===== config.mk =====
export PLATFORM = asap7
export DESIGN_NAME = cd_spi_csr_bridge
export DESIGN_NICKNAME = d
export VERILOG_FILES = /design/src/rtl/cd_spi_csr_bridge.sv
export SDC_FILE = /design/constraint.sdc
export NUM_CORES = 1
export LEC_CHECK = 0
export BUFFER_PORTS_ARGS = -buffer_cell BUFx2_ASAP7_75t_R
export CAP_MARGIN = 30
export CORE_MARGIN = 3
export CORE_UTILIZATION = 55
export CORNER = TC
export CTS_BUF_LIST = BUFx8_ASAP7_75t_R
export DETAILED_ROUTE_END_ITERATION = 12
export MAX_ROUTING_LAYER = M5
export PLACE_DENSITY = 0.9
export SLEW_MARGIN = 20
export SYNTH_ARGS = -nofsm -noshare
export SYNTH_HDL_FRONTEND = slang
export SYNTH_SLANG_ARGS = --single-unit
export TNS_END_PERCENT = 50

===== constraint.sdc =====
# times in ps, capacitances in fF
create_clock -name clk -period 291 [get_ports clk]
set_input_delay 14.55 -clock clk [delete_from_list [all_inputs] [get_ports clk]]
set_output_delay 14.55 -clock clk [all_outputs]
set_load 0.5 [all_outputs]

===== src/rtl/cd_spi_csr_bridge.sv =====
// SPI mode-0 target that turns a command byte plus a data burst into CDBUS CSR
// read/write strobes; read results are shifted back out on MISO.
module cd_spi_csr_bridge #(
   parameter int unsigned SYNC_STAGES = 2,
   parameter int unsigned ADDR_W      = 5
) (
   input  logic              clk,
   input  logic              reset_n,
   input  logic              sclk,
   input  logic              mosi,
   input  logic              ss_n,
   output logic              miso,
   output logic              miso_oe,
   output logic              chip_select,
   output logic [ADDR_W-1:0] csr_address,
   output logic              csr_read,
   input  logic [7:0]        csr_readdata,
   output logic              csr_write,
   output logic [7:0]        csr_writedata
);

   localparam int unsigned BYTE_W = 8;
   localparam int unsigned CNT_W  = 3;

   typedef enum logic [1:0] {
      IDLE,
      CMD,
      WR,
      RD
   } state_t;

   state_t              state, state_nxt;
   logic [SYNC_STAGES-1:0] sclk_sync_q, mosi_sync_q, ss_sync_q;
   logic                sclk_prev;
   logic                sclk_s, mosi_s, ss_s;
   logic                sclk_rise, sclk_fall;

   logic [CNT_W-1:0]    bit_cnt, bit_cnt_nxt;
   logic [BYTE_W-1:0]   rx_shift, rx_nxt, rx_shifted;
   logic [BYTE_W-1:0]   tx_shift, tx_nxt;
   logic                cs_nxt, rd_nxt, wr_nxt;
   logic [ADDR_W-1:0]   addr_nxt;
   logic [BYTE_W-1:0]   wdata_nxt;
   logic                byte_done;

   // ss synchroniser resets to "deselected" so reset release never opens a frame
   always_ff @(posedge clk) begin
      if (!reset_n) begin
         sclk_sync_q <= '0;
         mosi_sync_q <= '0;
         ss_sync_q   <= '1;
         sclk_prev   <= 1'b0;
      end else begin
         sclk_sync_q <= {sclk_sync_q[SYNC_STAGES-2:0], sclk};
         mosi_sync_q <= {mosi_sync_q[SYNC_STAGES-2:0], mosi};
         ss_sync_q   <= {ss_sync_q[SYNC_STAGES-2:0], ss_n};
         sclk_prev   <= sclk_s;
      end
   end

   assign sclk_s    = sclk_sync_q[SYNC_STAGES-1];
   assign mosi_s    = mosi_sync_q[SYNC_STAGES-1];
   assign ss_s      = ss_sync_q[SYNC_STAGES-1];
   assign sclk_rise = sclk_s & ~sclk_prev;
   assign sclk_fall = ~sclk_s & sclk_prev;

   assign rx_shifted = {rx_shift[BYTE_W-2:0], mosi_s};
   assign byte_done  = sclk_rise && (bit_cnt == CNT_W'(7));

   assign miso    = tx_shift[BYTE_W-1];
   assign miso_oe = chip_select;

   // State and datapath registers
   always_ff @(posedge clk) begin
      if (!reset_n) begin
         state         <= IDLE;
         bit_cnt       <= '0;
         rx_shift      <= '0;
         tx_shift      <= '0;
         chip_select   <= 1'b0;
         csr_address   <= '0;
         csr_read      <= 1'b0;
         csr_write     <= 1'b0;
         csr_writedata <= '0;
      end else begin
         state         <= state_nxt;
         bit_cnt       <= bit_cnt_nxt;
         rx_shift      <= rx_nxt;
         tx_shift      <= tx_nxt;
         chip_select   <= cs_nxt;
         csr_address   <= addr_nxt;
         csr_read      <= rd_nxt;
         csr_write     <= wr_nxt;
         csr_writedata <= wdata_nxt;
      end
   end

   // Next-state and output logic; deselect outranks any same-cycle sclk edge
   always_comb begin
      state_nxt   = state;
      bit_cnt_nxt = bit_cnt;
      rx_nxt      = rx_shift;
      tx_nxt      = tx_shift;
      cs_nxt      = chip_select;
      addr_nxt    = csr_address;
      rd_nxt      = 1'b0;
      wr_nxt      = 1'b0;
      wdata_nxt   = csr_writedata;

      case (state)
         IDLE: begin
            tx_nxt      = '0;
            bit_cnt_nxt = '0;
            if (!ss_s) begin
               state_nxt = CMD;
               cs_nxt    = 1'b1;
            end
         end
         default: begin
            if (ss_s) begin
               state_nxt   = IDLE;
               bit_cnt_nxt = '0;
               cs_nxt      = 1'b0;
            end else begin
               if (sclk_rise) begin
                  rx_nxt      = rx_shifted;
                  bit_cnt_nxt = bit_cnt + CNT_W'(1);
               end
               case (state)
                  CMD: begin
                     if (byte_done) begin
                        addr_nxt = rx_shifted[ADDR_W-1:0];
                        if (rx_shifted[BYTE_W-1]) begin
                           state_nxt = WR;
                        end else begin
                           state_nxt = RD;
                           rd_nxt    = 1'b1;
                        end
                     end
                  end
                  WR: begin
                     if (byte_done) begin
                        wdata_nxt = rx_shifted;
                        wr_nxt    = 1'b1;
                     end
                  end
                  RD: begin
                     // The fall right after a byte boundary keeps the fresh MSB on miso
                     if (csr_read) begin
                        tx_nxt = csr_readdata;
                     end else if (sclk_fall && (bit_cnt != '0)) begin
                        tx_nxt = {tx_shift[BYTE_W-2:0], 1'b0};
                     end
                     if (byte_done) begin
                        rd_nxt = 1'b1;
                     end
                  end
                  default: begin
                  end
               endcase
            end
         end
      endcase
   end

endmodule


==> results.sh, run 1 <==
export IMPL_run_status="completed"
export IMPL_dieArea_sq_um=169
export IMPL_timing_final_crit_period_ps=251
export IMPL_stdcell_area_sq_um=30.9
export IMPL_synth_top_area_share=0.465
export IMPL_drtIter0Drc=59
export IMPL_power_frac_comb=0.034
export IMPL_die_height_um=13.0
export IMPL_timing_final_max_slew_violations=0
export IMPL_ys_top_cells_by_area="DFFHQNx1_ASAP7_75t_R (46%), OA211x2_ASAP7_75t_R (12%), AND2x2_ASAP7_75t_R (7.1%), INVx1_ASAP7_75t_R (6.5%), NAND2x1_ASAP7_75t_R (4.5%)"
export IMPL_first_global_vias=1695
export IMPL_final_count_of_negative_setup_slack_endpoints=0
export IMPL_synthesis_area_sq_um=27.0
export IMPL_clockPowerShare=0.386
export IMPL_clkTransAtPathRegs_ps=16
export IMPL_grt_start_max_net_pins=31
export IMPL_critPathArrivalTime_ps=295
export IMPL_routed_via_count=1816
export IMPL_avgSynthCellArea_sq_um=0.129
export IMPL_report_final_hold_viol_count=0
export IMPL_core_rowCount=25
export IMPL_avgRoutedWirePerCell_um=1.67
export IMPL_detailedRoute_firstPassIterationCount=3
export IMPL_die_x_um=13.0
export IMPL_place_gp_congestion=0.512
export IMPL_crit_path_cell_trace="INVx3 > OR3x1 > OR5x1 > OA211x2"
export IMPL_cellLeakagePower_nw=29.8
export IMPL_power_ir_vdd_worst_mv=3.13
export IMPL_power_sequential_fraction=0.580
export IMPL_postRouteWirelength_um=484
export IMPL_cts_made_buffers=5
export IMPL_clockRootBuffer="BUFx8_ASAP7_75t_R"
export IMPL_cts_tree="done"
export IMPL_timing_critical_path_buf_inv=1
export IMPL_timing_max_cap_violations=0
export IMPL_finalSetupTns_ps=0
export IMPL_crit_path_top_delay_cell="DFFHQNx1_ASAP7_75t_R"
export IMPL_avgViaCountPerCell=6.26
export IMPL_postSynthNetCount=222
export IMPL_start_util=0.574
export IMPL_floorplan_core_area_sq_um=47.0
export IMPL_power_per_cell_area_nw_per_um2=9920
export IMPL_grt_overflow_total=0
export IMPL_antenna_cells=0
export IMPL_yosysSeqAreaShare=0.465
export IMPL_dpl_cell_count=277
export IMPL_rsz0062_at_grt="false"
export IMPL_grt_util_all_layers=0.0469
export IMPL_synth_top_area_cell="DFFHQNx1_ASAP7_75t_R"
export IMPL_max_freq_ghz=3.98
export IMPL_finClkSkew_ps=2.96
export IMPL_area_growth_pct=14.6
export IMPL_nNetsFinal=252
export IMPL_startpoint_type="flip-flop"
export IMPL_clock_tree_buffer_depth=2
export IMPL_critical_path_top_delay_family="simple AND/OR/NAND/NOR gates"
export IMPL_total_switching_power_mw=0.0634
export IMPL_drive_above_1_share=0.425
export IMPL_cpPeakStageDelay_ps=84
export IMPL_worst_skew_pair_late_latency_ps=48
export IMPL_cts_htree_levels=2
export IMPL_swShare=0.207
export IMPL_top_level_ports=31
export IMPL_worstHoldPathType="in2reg"
export IMPL_drc=0
export IMPL_detailroute_wirelength_m3_um=237
export IMPL_m4_length_um=43
export IMPL_endpoint_kind="flip-flop"
export IMPL_portBuffers=30
export IMPL_power_internal_mw=0.244
export IMPL_post_cts_repair_setup_buffers=0
export IMPL_crit_fanout=11
export IMPL_finalCritPeriodShare=0.864
export IMPL_yosysWarnings=1
export IMPL_antenna_left=0
export IMPL_utilization_after_layout=0.658
export IMPL_synth_seq_cells=43
export IMPL_clkSinkCount=43
export IMPL_wirelength_m2_um=170
export IMPL_grt_first_pass_wirelength_um=787
export IMPL_post_synth_inst_count=209
export IMPL_dpl_hpwl_um=357
export IMPL_worst_slew_margin=0.718
export IMPL_ys_types=25
export IMPL_layout_cells_non_filler=290
export IMPL_path_class="reg2reg"
export IMPL_post_dp_cell_area_sq_um=29.5
export IMPL_worst_slew_pin_slew_ps=90.3
export IMPL_worstPathRequired_ps=335
registers in the layout, summed over array words and instances, names as in the netlist, 2 cells and up:
| register | count |
|---|---|
| ss_sync_q | 2 |
| csr_address | 5 |
| bit_cnt | 3 |
| state | 2 |
| sclk_sync_q | 2 |
| rx_shift | 7 |
| mosi_sync_q | 2 |
| tx_shift | 8 |
| csr_writedata | 8 |
cell usage in the layout (no fill, tap or decap), types with 6 or more instances in the layout:
cell                  count
AND2x2_ASAP7_75t_R       22
AND3x1_ASAP7_75t_R        6
AO21x1_ASAP7_75t_R        8
BUFx2_ASAP7_75t_R        35
DFFHQNx1_ASAP7_75t_R     43
INVx1_ASAP7_75t_R        40
NAND2x1_ASAP7_75t_R      14
OA211x2_ASAP7_75t_R      28
OAI21x1_ASAP7_75t_R       6
OR5x1_ASAP7_75t_R         7
kinds of logic after synthesis:
kind of cell / share of synthesized area
and+or+nand+nor: 0.216
buffers and inverters: 0.112
DFF: 0.465
AOI/OAI and AO/OA: 0.197
adders and majority gates: 0.00486
xor gates and xnor gates: 0.00594
stage by stage:
step | total power, mW | hold WS (ps) | worst slack [ps]
4_1_cts | 0.308 | 0.856 | 40.1
3_3_place_gp | 0.193 | 33.9 | 44.4
6_report | 0.307 | 1.48 | 39.7
2_1_floorplan | 0.190 | 15.9 | 56.1
5_1_grt | 0.315 | 0.509 | 29.9
3_5_place_dp | 0.193 | 34.5 | 42.7
synthesized netlist by cell type:
| cell type | n |
|---|---|
| DFFHQNx1_ASAP7_75t_R | 43 |
| INVx1_ASAP7_75t_R | 40 |
| OA211x2_ASAP7_75t_R | 28 |
| AND2x2_ASAP7_75t_R | 22 |
| NAND2x1_ASAP7_75t_R | 14 |
| AO21x1_ASAP7_75t_R | 8 |
| BUFx2_ASAP7_75t_R | 8 |
| OR5x1_ASAP7_75t_R | 7 |
| AND3x1_ASAP7_75t_R | 6 |
| OAI21x1_ASAP7_75t_R | 6 |
| AND4x1_ASAP7_75t_R | 3 |
| BUFx6f_ASAP7_75t_R | 3 |
| OA21x2_ASAP7_75t_R | 3 |
| OR4x1_ASAP7_75t_R | 3 |
| AOI21x1_ASAP7_75t_R | 2 |
| BUFx3_ASAP7_75t_R | 2 |
| NOR2x1_ASAP7_75t_R | 2 |
| OR3x1_ASAP7_75t_R | 2 |
| AO32x1_ASAP7_75t_R | 1 |
| INVx3_ASAP7_75t_R | 1 |
| MAJx2_ASAP7_75t_R | 1 |
| NOR3x1_ASAP7_75t_R | 1 |
| OR2x2_ASAP7_75t_R | 1 |
| OR4x2_ASAP7_75t_R | 1 |
| XNOR2x2_ASAP7_75t_R | 1 |
cell type report:
class / count / area [sq um]
fill: 246 / 16.1
timing repair buffer: 36 / 2.64
multi-input combinational: 112 / 11.4
sequential: 43 / 12.5
tap: 50 / 1.46
clock buffer: 5 / 0.875
inverter: 41 / 1.82
clock inverter: 3 / 0.175
power by group through the flow:
stage               logic (mW)  clock network, mW  registers (mW)
finish                  0.0106              0.118           0.178
detailed placement     0.00947                  0           0.184
floorplan              0.00691                  0           0.183
CTS                     0.0106              0.119           0.178
global route            0.0112              0.126           0.178
global placement       0.00943                  0           0.184
final timing paths:
kind | startpoint | endpoint | slack, ps | cells after the start
setup reg to reg | ss_sync_q[1]$_SDFF_PN1_ | tx_shift[5]$_SDFFE_PP0P_ | 40 | 4
hold / removal | mosi | mosi_sync_q[0]$_SDFF_PN0_ | 1 | 3
setup / recovery | ss_sync_q[1]$_SDFF_PN1_ | tx_shift[5]$_SDFFE_PP0P_ | 40 | 4
hold reg to reg | ss_sync_q[0]$_SDFF_PN1_ | ss_sync_q[1]$_SDFF_PN1_ | 46 | 1
routing by layer:
| layer | vias to the layer above | global-route usage | part of all wire |
|---|---|---|---|
| M1 | 755 | - | - |
| M2 | 949 | 0.0682 | 0.35 |
| M3 | 85 | 0.0712 | 0.49 |
| M4 | 27 | 0.0176 | 0.089 |
| M5 | 0 | 0.0189 | 0.068 |
| M6 | 0 | - | 0 |
| M7 | - | - | 0 |
tightest hold or removal path, stage by stage:
cell,delay (ps)
BUFx2_ASAP7_75t_R,15
BUFx2_ASAP7_75t_R,17
AND2x2_ASAP7_75t_R,17
timing repair:
action | in CTS | in global routing
hold buffers | 5 | 0
resized for setup | 0 | 0
hold endpoints to repair | 4 | 0
Note: power is estimated with default switching activity, not from simulation.
==> inputs of run 2 (changes only) <==
- REMOVE_ABC_BUFFERS: default -> 1
==> results.sh, run 2 (synthesis gave the netlist of run 1 again) <==
export IMPL_layout_setup_ws_ps=42.7
export IMPL_crit_start="sclk_sync_q[1]$_SDFF_PN0_"
export IMPL_worst_slew_margin=0.717
export IMPL_floorplan_core_area_sq_um=47.0
export IMPL_rr_endpoint="csr_writedata[2]$_SDFFE_PN0P_"
export IMPL_portBuffers=30
export IMPL_r2r_start="sclk_sync_q[1]$_SDFF_PN0_"
export IMPL_power_sequential_fraction=0.592
export IMPL_avgRoutedWirePerCell_um=1.70
export IMPL_area_growth_pct=14.8
export IMPL_cts_htree_levels=2
export IMPL_drc=0
export IMPL_rsz0062_at_grt="false"
export IMPL_report_final_hold_viol_count=0
export IMPL_dpl_hpwl_um=371
export IMPL_antenna_left=0
export IMPL_run_status="completed"
export IMPL_die_height_um=13.0
export IMPL_final_common_cell="DFFHQNx1_ASAP7_75t_R"
export IMPL_timing_final_max_slew_violations=0
export IMPL_cellLeakagePower_nw=30.0
export IMPL_drtIter0Drc=98
export IMPL_routed_via_count=1822
export IMPL_cts_made_buffers=5
export IMPL_postRouteWirelength_um=492
export IMPL_drive_above_1_share=0.421
export IMPL_clkSinkCount=43
export IMPL_layout_cells_most_common_list="DFFHQNx1_ASAP7_75t_R (43), INVx1_ASAP7_75t_R (41), BUFx2_ASAP7_75t_R (35), OA211x2_ASAP7_75t_R (28), AND2x2_ASAP7_75t_R (22)"
export IMPL_die_x_um=13.0
export IMPL_final_count_of_negative_setup_slack_endpoints=0
export IMPL_start_util=0.574
export IMPL_antenna_cells=0
export IMPL_finClkSkew_ps=2.32
export IMPL_worstPathRequired_ps=333
export IMPL_utilization_after_layout=0.659
export IMPL_worstHoldPathCells=3
export IMPL_power_frac_comb=0.036
export IMPL_place_gp_congestion=0.556
export IMPL_cts_resized=0
export IMPL_grt_overflow_total=0
export IMPL_path_class="reg2reg"
export IMPL_power_internal_mw=0.242
export IMPL_grt_start_max_net_pins=31
export IMPL_core_rowCount=25
export IMPL_startpoint_type="flip-flop"
export IMPL_grt_first_pass_wirelength_um=777
export IMPL_timing_critical_path_buf_inv=1
export IMPL_ff2ff_path_depth=4
export IMPL_power_ir_vdd_worst_mv=3.49
export IMPL_power_per_cell_area_nw_per_um2=9720
export IMPL_swShare=0.196
export IMPL_endpoint_kind="flip-flop"
export IMPL_max_freq_ghz=4.03
export IMPL_worstHoldPathType="in2reg"
export IMPL_hold_worst_slack_ps=2.80
export IMPL_finalCritPeriodShare=0.853
export IMPL_cts_tree="done"
export IMPL_crit_fanout=12
export IMPL_crit_path_top_delay_cell="AND4x1_ASAP7_75t_R"
export IMPL_detailedRoute_firstPassIterationCount=4
export IMPL_first_global_vias=1681
export IMPL_dieArea_sq_um=169
export IMPL_clockRootBuffer="BUFx8_ASAP7_75t_R"
export IMPL_worst_skew_pair_late_latency_ps=48
export IMPL_r2r_slack_ps=43
export IMPL_worst_slew_pin_slew_ps=90.6
export IMPL_clockPowerShare=0.372
export IMPL_reg_largest_list="csr_writedata x8, tx_shift x8, rx_shift x7"
export IMPL_clock_tree_buffer_depth=2
export IMPL_cpPeakStageDelay_ps=70
export IMPL_timing_final_crit_period_ps=248
export IMPL_timing_hold_worst_endpoint="sclk_sync_q[0]$_SDFF_PN0_"
export IMPL_avgViaCountPerCell=6.28
export IMPL_post_cts_repair_setup_buffers=0
export IMPL_critPathArrivalTime_ps=290
export IMPL_post_cts_hold_buffer_count=5
export IMPL_critical_path_top_delay_family="simple AND/OR/NAND/NOR gates"
export IMPL_nNetsFinal=254
export IMPL_crit_path_cell_trace="INVx1 > AND4x1 > NAND2x1 > OA211x2"
export IMPL_hold_start="sclk"
export IMPL_detailedPlace_worstSlack_ps=49.6
export IMPL_timing_max_cap_violations=0
export IMPL_finalSetupTns_ps=0
export IMPL_clkTransAtPathRegs_ps=15
export IMPL_grt_util_all_layers=0.0468
export IMPL_total_switching_power_mw=0.0590
export IMPL_top_level_ports=31
run 2: final cells by class:
type,instances,area (sq um)
fillers,271,16.0
flip-flops and latches,43,12.5
multi-input cells,112,11.4
repair buffers,38,2.81
inverters,41,1.82
well taps,50,1.46
clock buffers,5,0.875
clock inverters,1,0.0437
run 2: how the worst max path moves through the flow:
stage                                          to  cells past startpoint
global placement    csr_writedata[0]$_SDFFE_PN0P_                      4
finish              csr_writedata[2]$_SDFFE_PN0P_                      4
floorplan                tx_shift[1]$_SDFFE_PP0P_                      4
detailed placement  csr_writedata[5]$_SDFFE_PN0P_                      4
CTS                 csr_writedata[2]$_SDFFE_PN0P_                      4
global route        csr_writedata[2]$_SDFFE_PN0P_                      4
run 2: stage by stage:
stage	total power, mW	std cells	area, sq um
4_1_cts	0.302	290	31.0
5_1_grt	0.307	290	31.0
3_3_place_gp	0.194	279	29.7
3_5_place_dp	0.194	279	29.7
2_1_floorplan	0.188	196	25.8
6_report	0.301	290	31.0
run 2: worst register-to-register path, stage delays in order (launching register included):
cell	delay (ps)
DFFHQNx1_ASAP7_75t_R	65
INVx1_ASAP7_75t_R	27
AND4x1_ASAP7_75t_R	70
NAND2x1_ASAP7_75t_R	38
OA211x2_ASAP7_75t_R	43
run 2: per-layer routing:
| layer | share of wire | GRT usage | up-vias | wire length [um] |
|---|---|---|---|---|
| M5 | 0.043 | 0.0121 | 0 | 21 |
| M3 | 0.46 | 0.0685 | 90 | 226 |
| M1 | - | - | 757 | - |
| M7 | 0 | - | - | 0 |
| M4 | 0.11 | 0.0231 | 20 | 56 |
| M6 | 0 | - | 0 | 0 |
| M2 | 0.38 | 0.0719 | 955 | 187 |
run 2: power groups by stage:
| stage | clock network [mW] | registers [mW] | logic (mW) |
|---|---|---|---|
| floorplan | 0 | 0.184 | 0.00408 |
| global placement | 0 | 0.184 | 0.00984 |
| detailed placement | 0 | 0.184 | 0.00988 |
| CTS | 0.113 | 0.178 | 0.0110 |
| global route | 0.117 | 0.178 | 0.0117 |
| finish | 0.112 | 0.178 | 0.0110 |
==> inputs of run 3 (changes only) <==
- clock period: 291 -> 250 ps (I/O delays scaled with it)
==> results.sh, run 3 (synthesis gave the netlist of run 1 again) <==
export IMPL_cts_tree="done"
export IMPL_start_util=0.574
export IMPL_clock_tree_buffer_depth=2
export IMPL_max_freq_ghz=4.33
export IMPL_detailroute_wirelength_m3_um=249
export IMPL_clkSinkCount=43
export IMPL_crit_start="state[1]$_SDFFE_PN0P_"
export IMPL_post_cts_hold_buffer_count=10
export IMPL_path_class="reg2reg"
export IMPL_crit_fanout=6
export IMPL_avgViaCountPerCell=6.19
export IMPL_antenna_left=0
export IMPL_worstHoldPathType="in2reg"
export IMPL_routed_via_count=1877
export IMPL_grt_start_max_net_pins=27
export IMPL_drc=0
export IMPL_final_count_of_negative_setup_slack_endpoints=0
export IMPL_rsz0062_at_grt="false"
export IMPL_area_growth_pct=18.5
export IMPL_multiInputGateArea_sq_um=11.4
export IMPL_clockRootBuffer="BUFx8_ASAP7_75t_R"
export IMPL_reg_largest_list="csr_writedata x8, tx_shift x8, rx_shift x7"
export IMPL_drtIter0Drc=123
export IMPL_dpl_hpwl_um=391
export IMPL_power_ir_vdd_worst_mv=2.59
export IMPL_worst_slew_pin_slew_ps=79.4
export IMPL_dieArea_sq_um=169
export IMPL_timing_max_cap_violations=0
export IMPL_die_height_um=13.0
export IMPL_portBuffers=30
export IMPL_grt_util_all_layers=0.0488
export IMPL_worst_skew_pair_late_latency_ps=49
export IMPL_detailedPlace_worstSlack_ps=22.3
export IMPL_hold_start="csr_readdata[0]"
export IMPL_layout_setup_ws_ps=18.8
export IMPL_grt_first_pass_wirelength_um=813
export IMPL_post_cts_repair_setup_buffers=0
export IMPL_detailedRoute_firstPassIterationCount=4
export IMPL_run_status="completed"
export IMPL_timing_final_crit_period_ps=231
export IMPL_startpoint_type="flip-flop"
export IMPL_worstPathRequired_ps=294
export IMPL_postRouteWirelength_um=516
export IMPL_place_gp_congestion=0.549
export IMPL_cts_resized=0
export IMPL_finClkSkew_ps=2.66
export IMPL_worst_slew_margin=0.752
export IMPL_wirelength_m2_um=191
export IMPL_grt_overflow_total=0
export IMPL_endpoint_kind="flip-flop"
export IMPL_num_fill_cells=253
export IMPL_finalSetupTns_ps=0
export IMPL_register_cell_area_after_layout_sq_um=12.5
export IMPL_layout_cells_most_common_list="DFFHQNx1_ASAP7_75t_R (43), INVx1_ASAP7_75t_R (42), BUFx2_ASAP7_75t_R (40), OA211x2_ASAP7_75t_R (28), AND2x2_ASAP7_75t_R (22)"
export IMPL_core_rowCount=25
export IMPL_first_global_vias=1717
export IMPL_cts_made_buffers=5
export IMPL_die_x_um=13.0
export IMPL_floorplan_core_area_sq_um=47.0
export IMPL_drive_above_1_share=0.447
export IMPL_m4_length_um=56
export IMPL_power_per_cell_area_nw_per_um2=11200
export IMPL_hold_worst_slack_ps=4.33
export IMPL_r2r_start="state[1]$_SDFFE_PN0P_"
export IMPL_top_level_ports=31
export IMPL_final_common_cell="DFFHQNx1_ASAP7_75t_R"
export IMPL_top_layer="M5"
export IMPL_critPathArrivalTime_ps=275
export IMPL_cellLeakagePower_nw=31.7
export IMPL_clkTransAtPathRegs_ps=16
export IMPL_cts_htree_levels=2
export IMPL_nNetsFinal=265
export IMPL_avgRoutedWirePerCell_um=1.70
export IMPL_antenna_cells=0
export IMPL_timing_final_max_slew_violations=0
export IMPL_finalCritPeriodShare=0.925
export IMPL_report_final_hold_viol_count=0
## run 3: report_power, final
group / total [mW] / switching (mW) / leakage, nW / internal [mW]
Clock: 0.137 / 0.0662 / 1.30 / 0.0707
Combinational: 0.0146 / 0.00658 / 21.0 / 0.00798
Sequential: 0.207 / 0.00116 / 9.44 / 0.206
Total: 0.358 / 0.0740 / 31.7 / 0.284
## run 3: layout make-up
cell class	count	share of cell area
clock inverter	3	0.00456
tap	50	0.0456
multi-input combinational	112	0.358
sequential	43	0.392
clock buffer	5	0.0274
timing repair buffer	49	0.116
inverter	41	0.0570
## run 3: critical path, stage by stage (launching register included)
cell,delay [ps]
DFFHQNx1_ASAP7_75t_R,63
INVx1_ASAP7_75t_R,25
OR4x1_ASAP7_75t_R,64
OR2x2_ASAP7_75t_R,40
OA211x2_ASAP7_75t_R,33
## run 3: final timing paths
kind | end | slack, ps | depth (start not counted)
worst min register to register | ss_sync_q[1]$_SDFF_PN1_ | 47 | 1
worst min-delay path | tx_shift[0]$_SDFFE_PP0P_ | 4 | 3
worst max-delay path | csr_address[3]$_SDFFE_PN0P_ | 19 | 4
worst max register to register | csr_address[3]$_SDFFE_PN0P_ | 19 | 4
## run 3: routing by layer
layer / vias up / global-route usage
M2: 971 / 0.0731
M6: 0 / -
M4: 22 / 0.0221
M5: 0 / 0.0131
M1: 781 / -
M7: - / -
M3: 103 / 0.0743
## run 3: per-stage QoR
stage / utilization / area (sq um) / power [mW] / cells
after floorplan: - / 25.8 / 0.219 / 196
after global placement: 0.643 / 30.2 / 0.225 / 285
after detailed placement: 0.643 / 30.2 / 0.226 / 285
after CTS: 0.680 / 32.0 / 0.360 / 303
after global routing: 0.680 / 32.0 / 0.366 / 303
final: 0.680 / 32.0 / 0.358 / 303
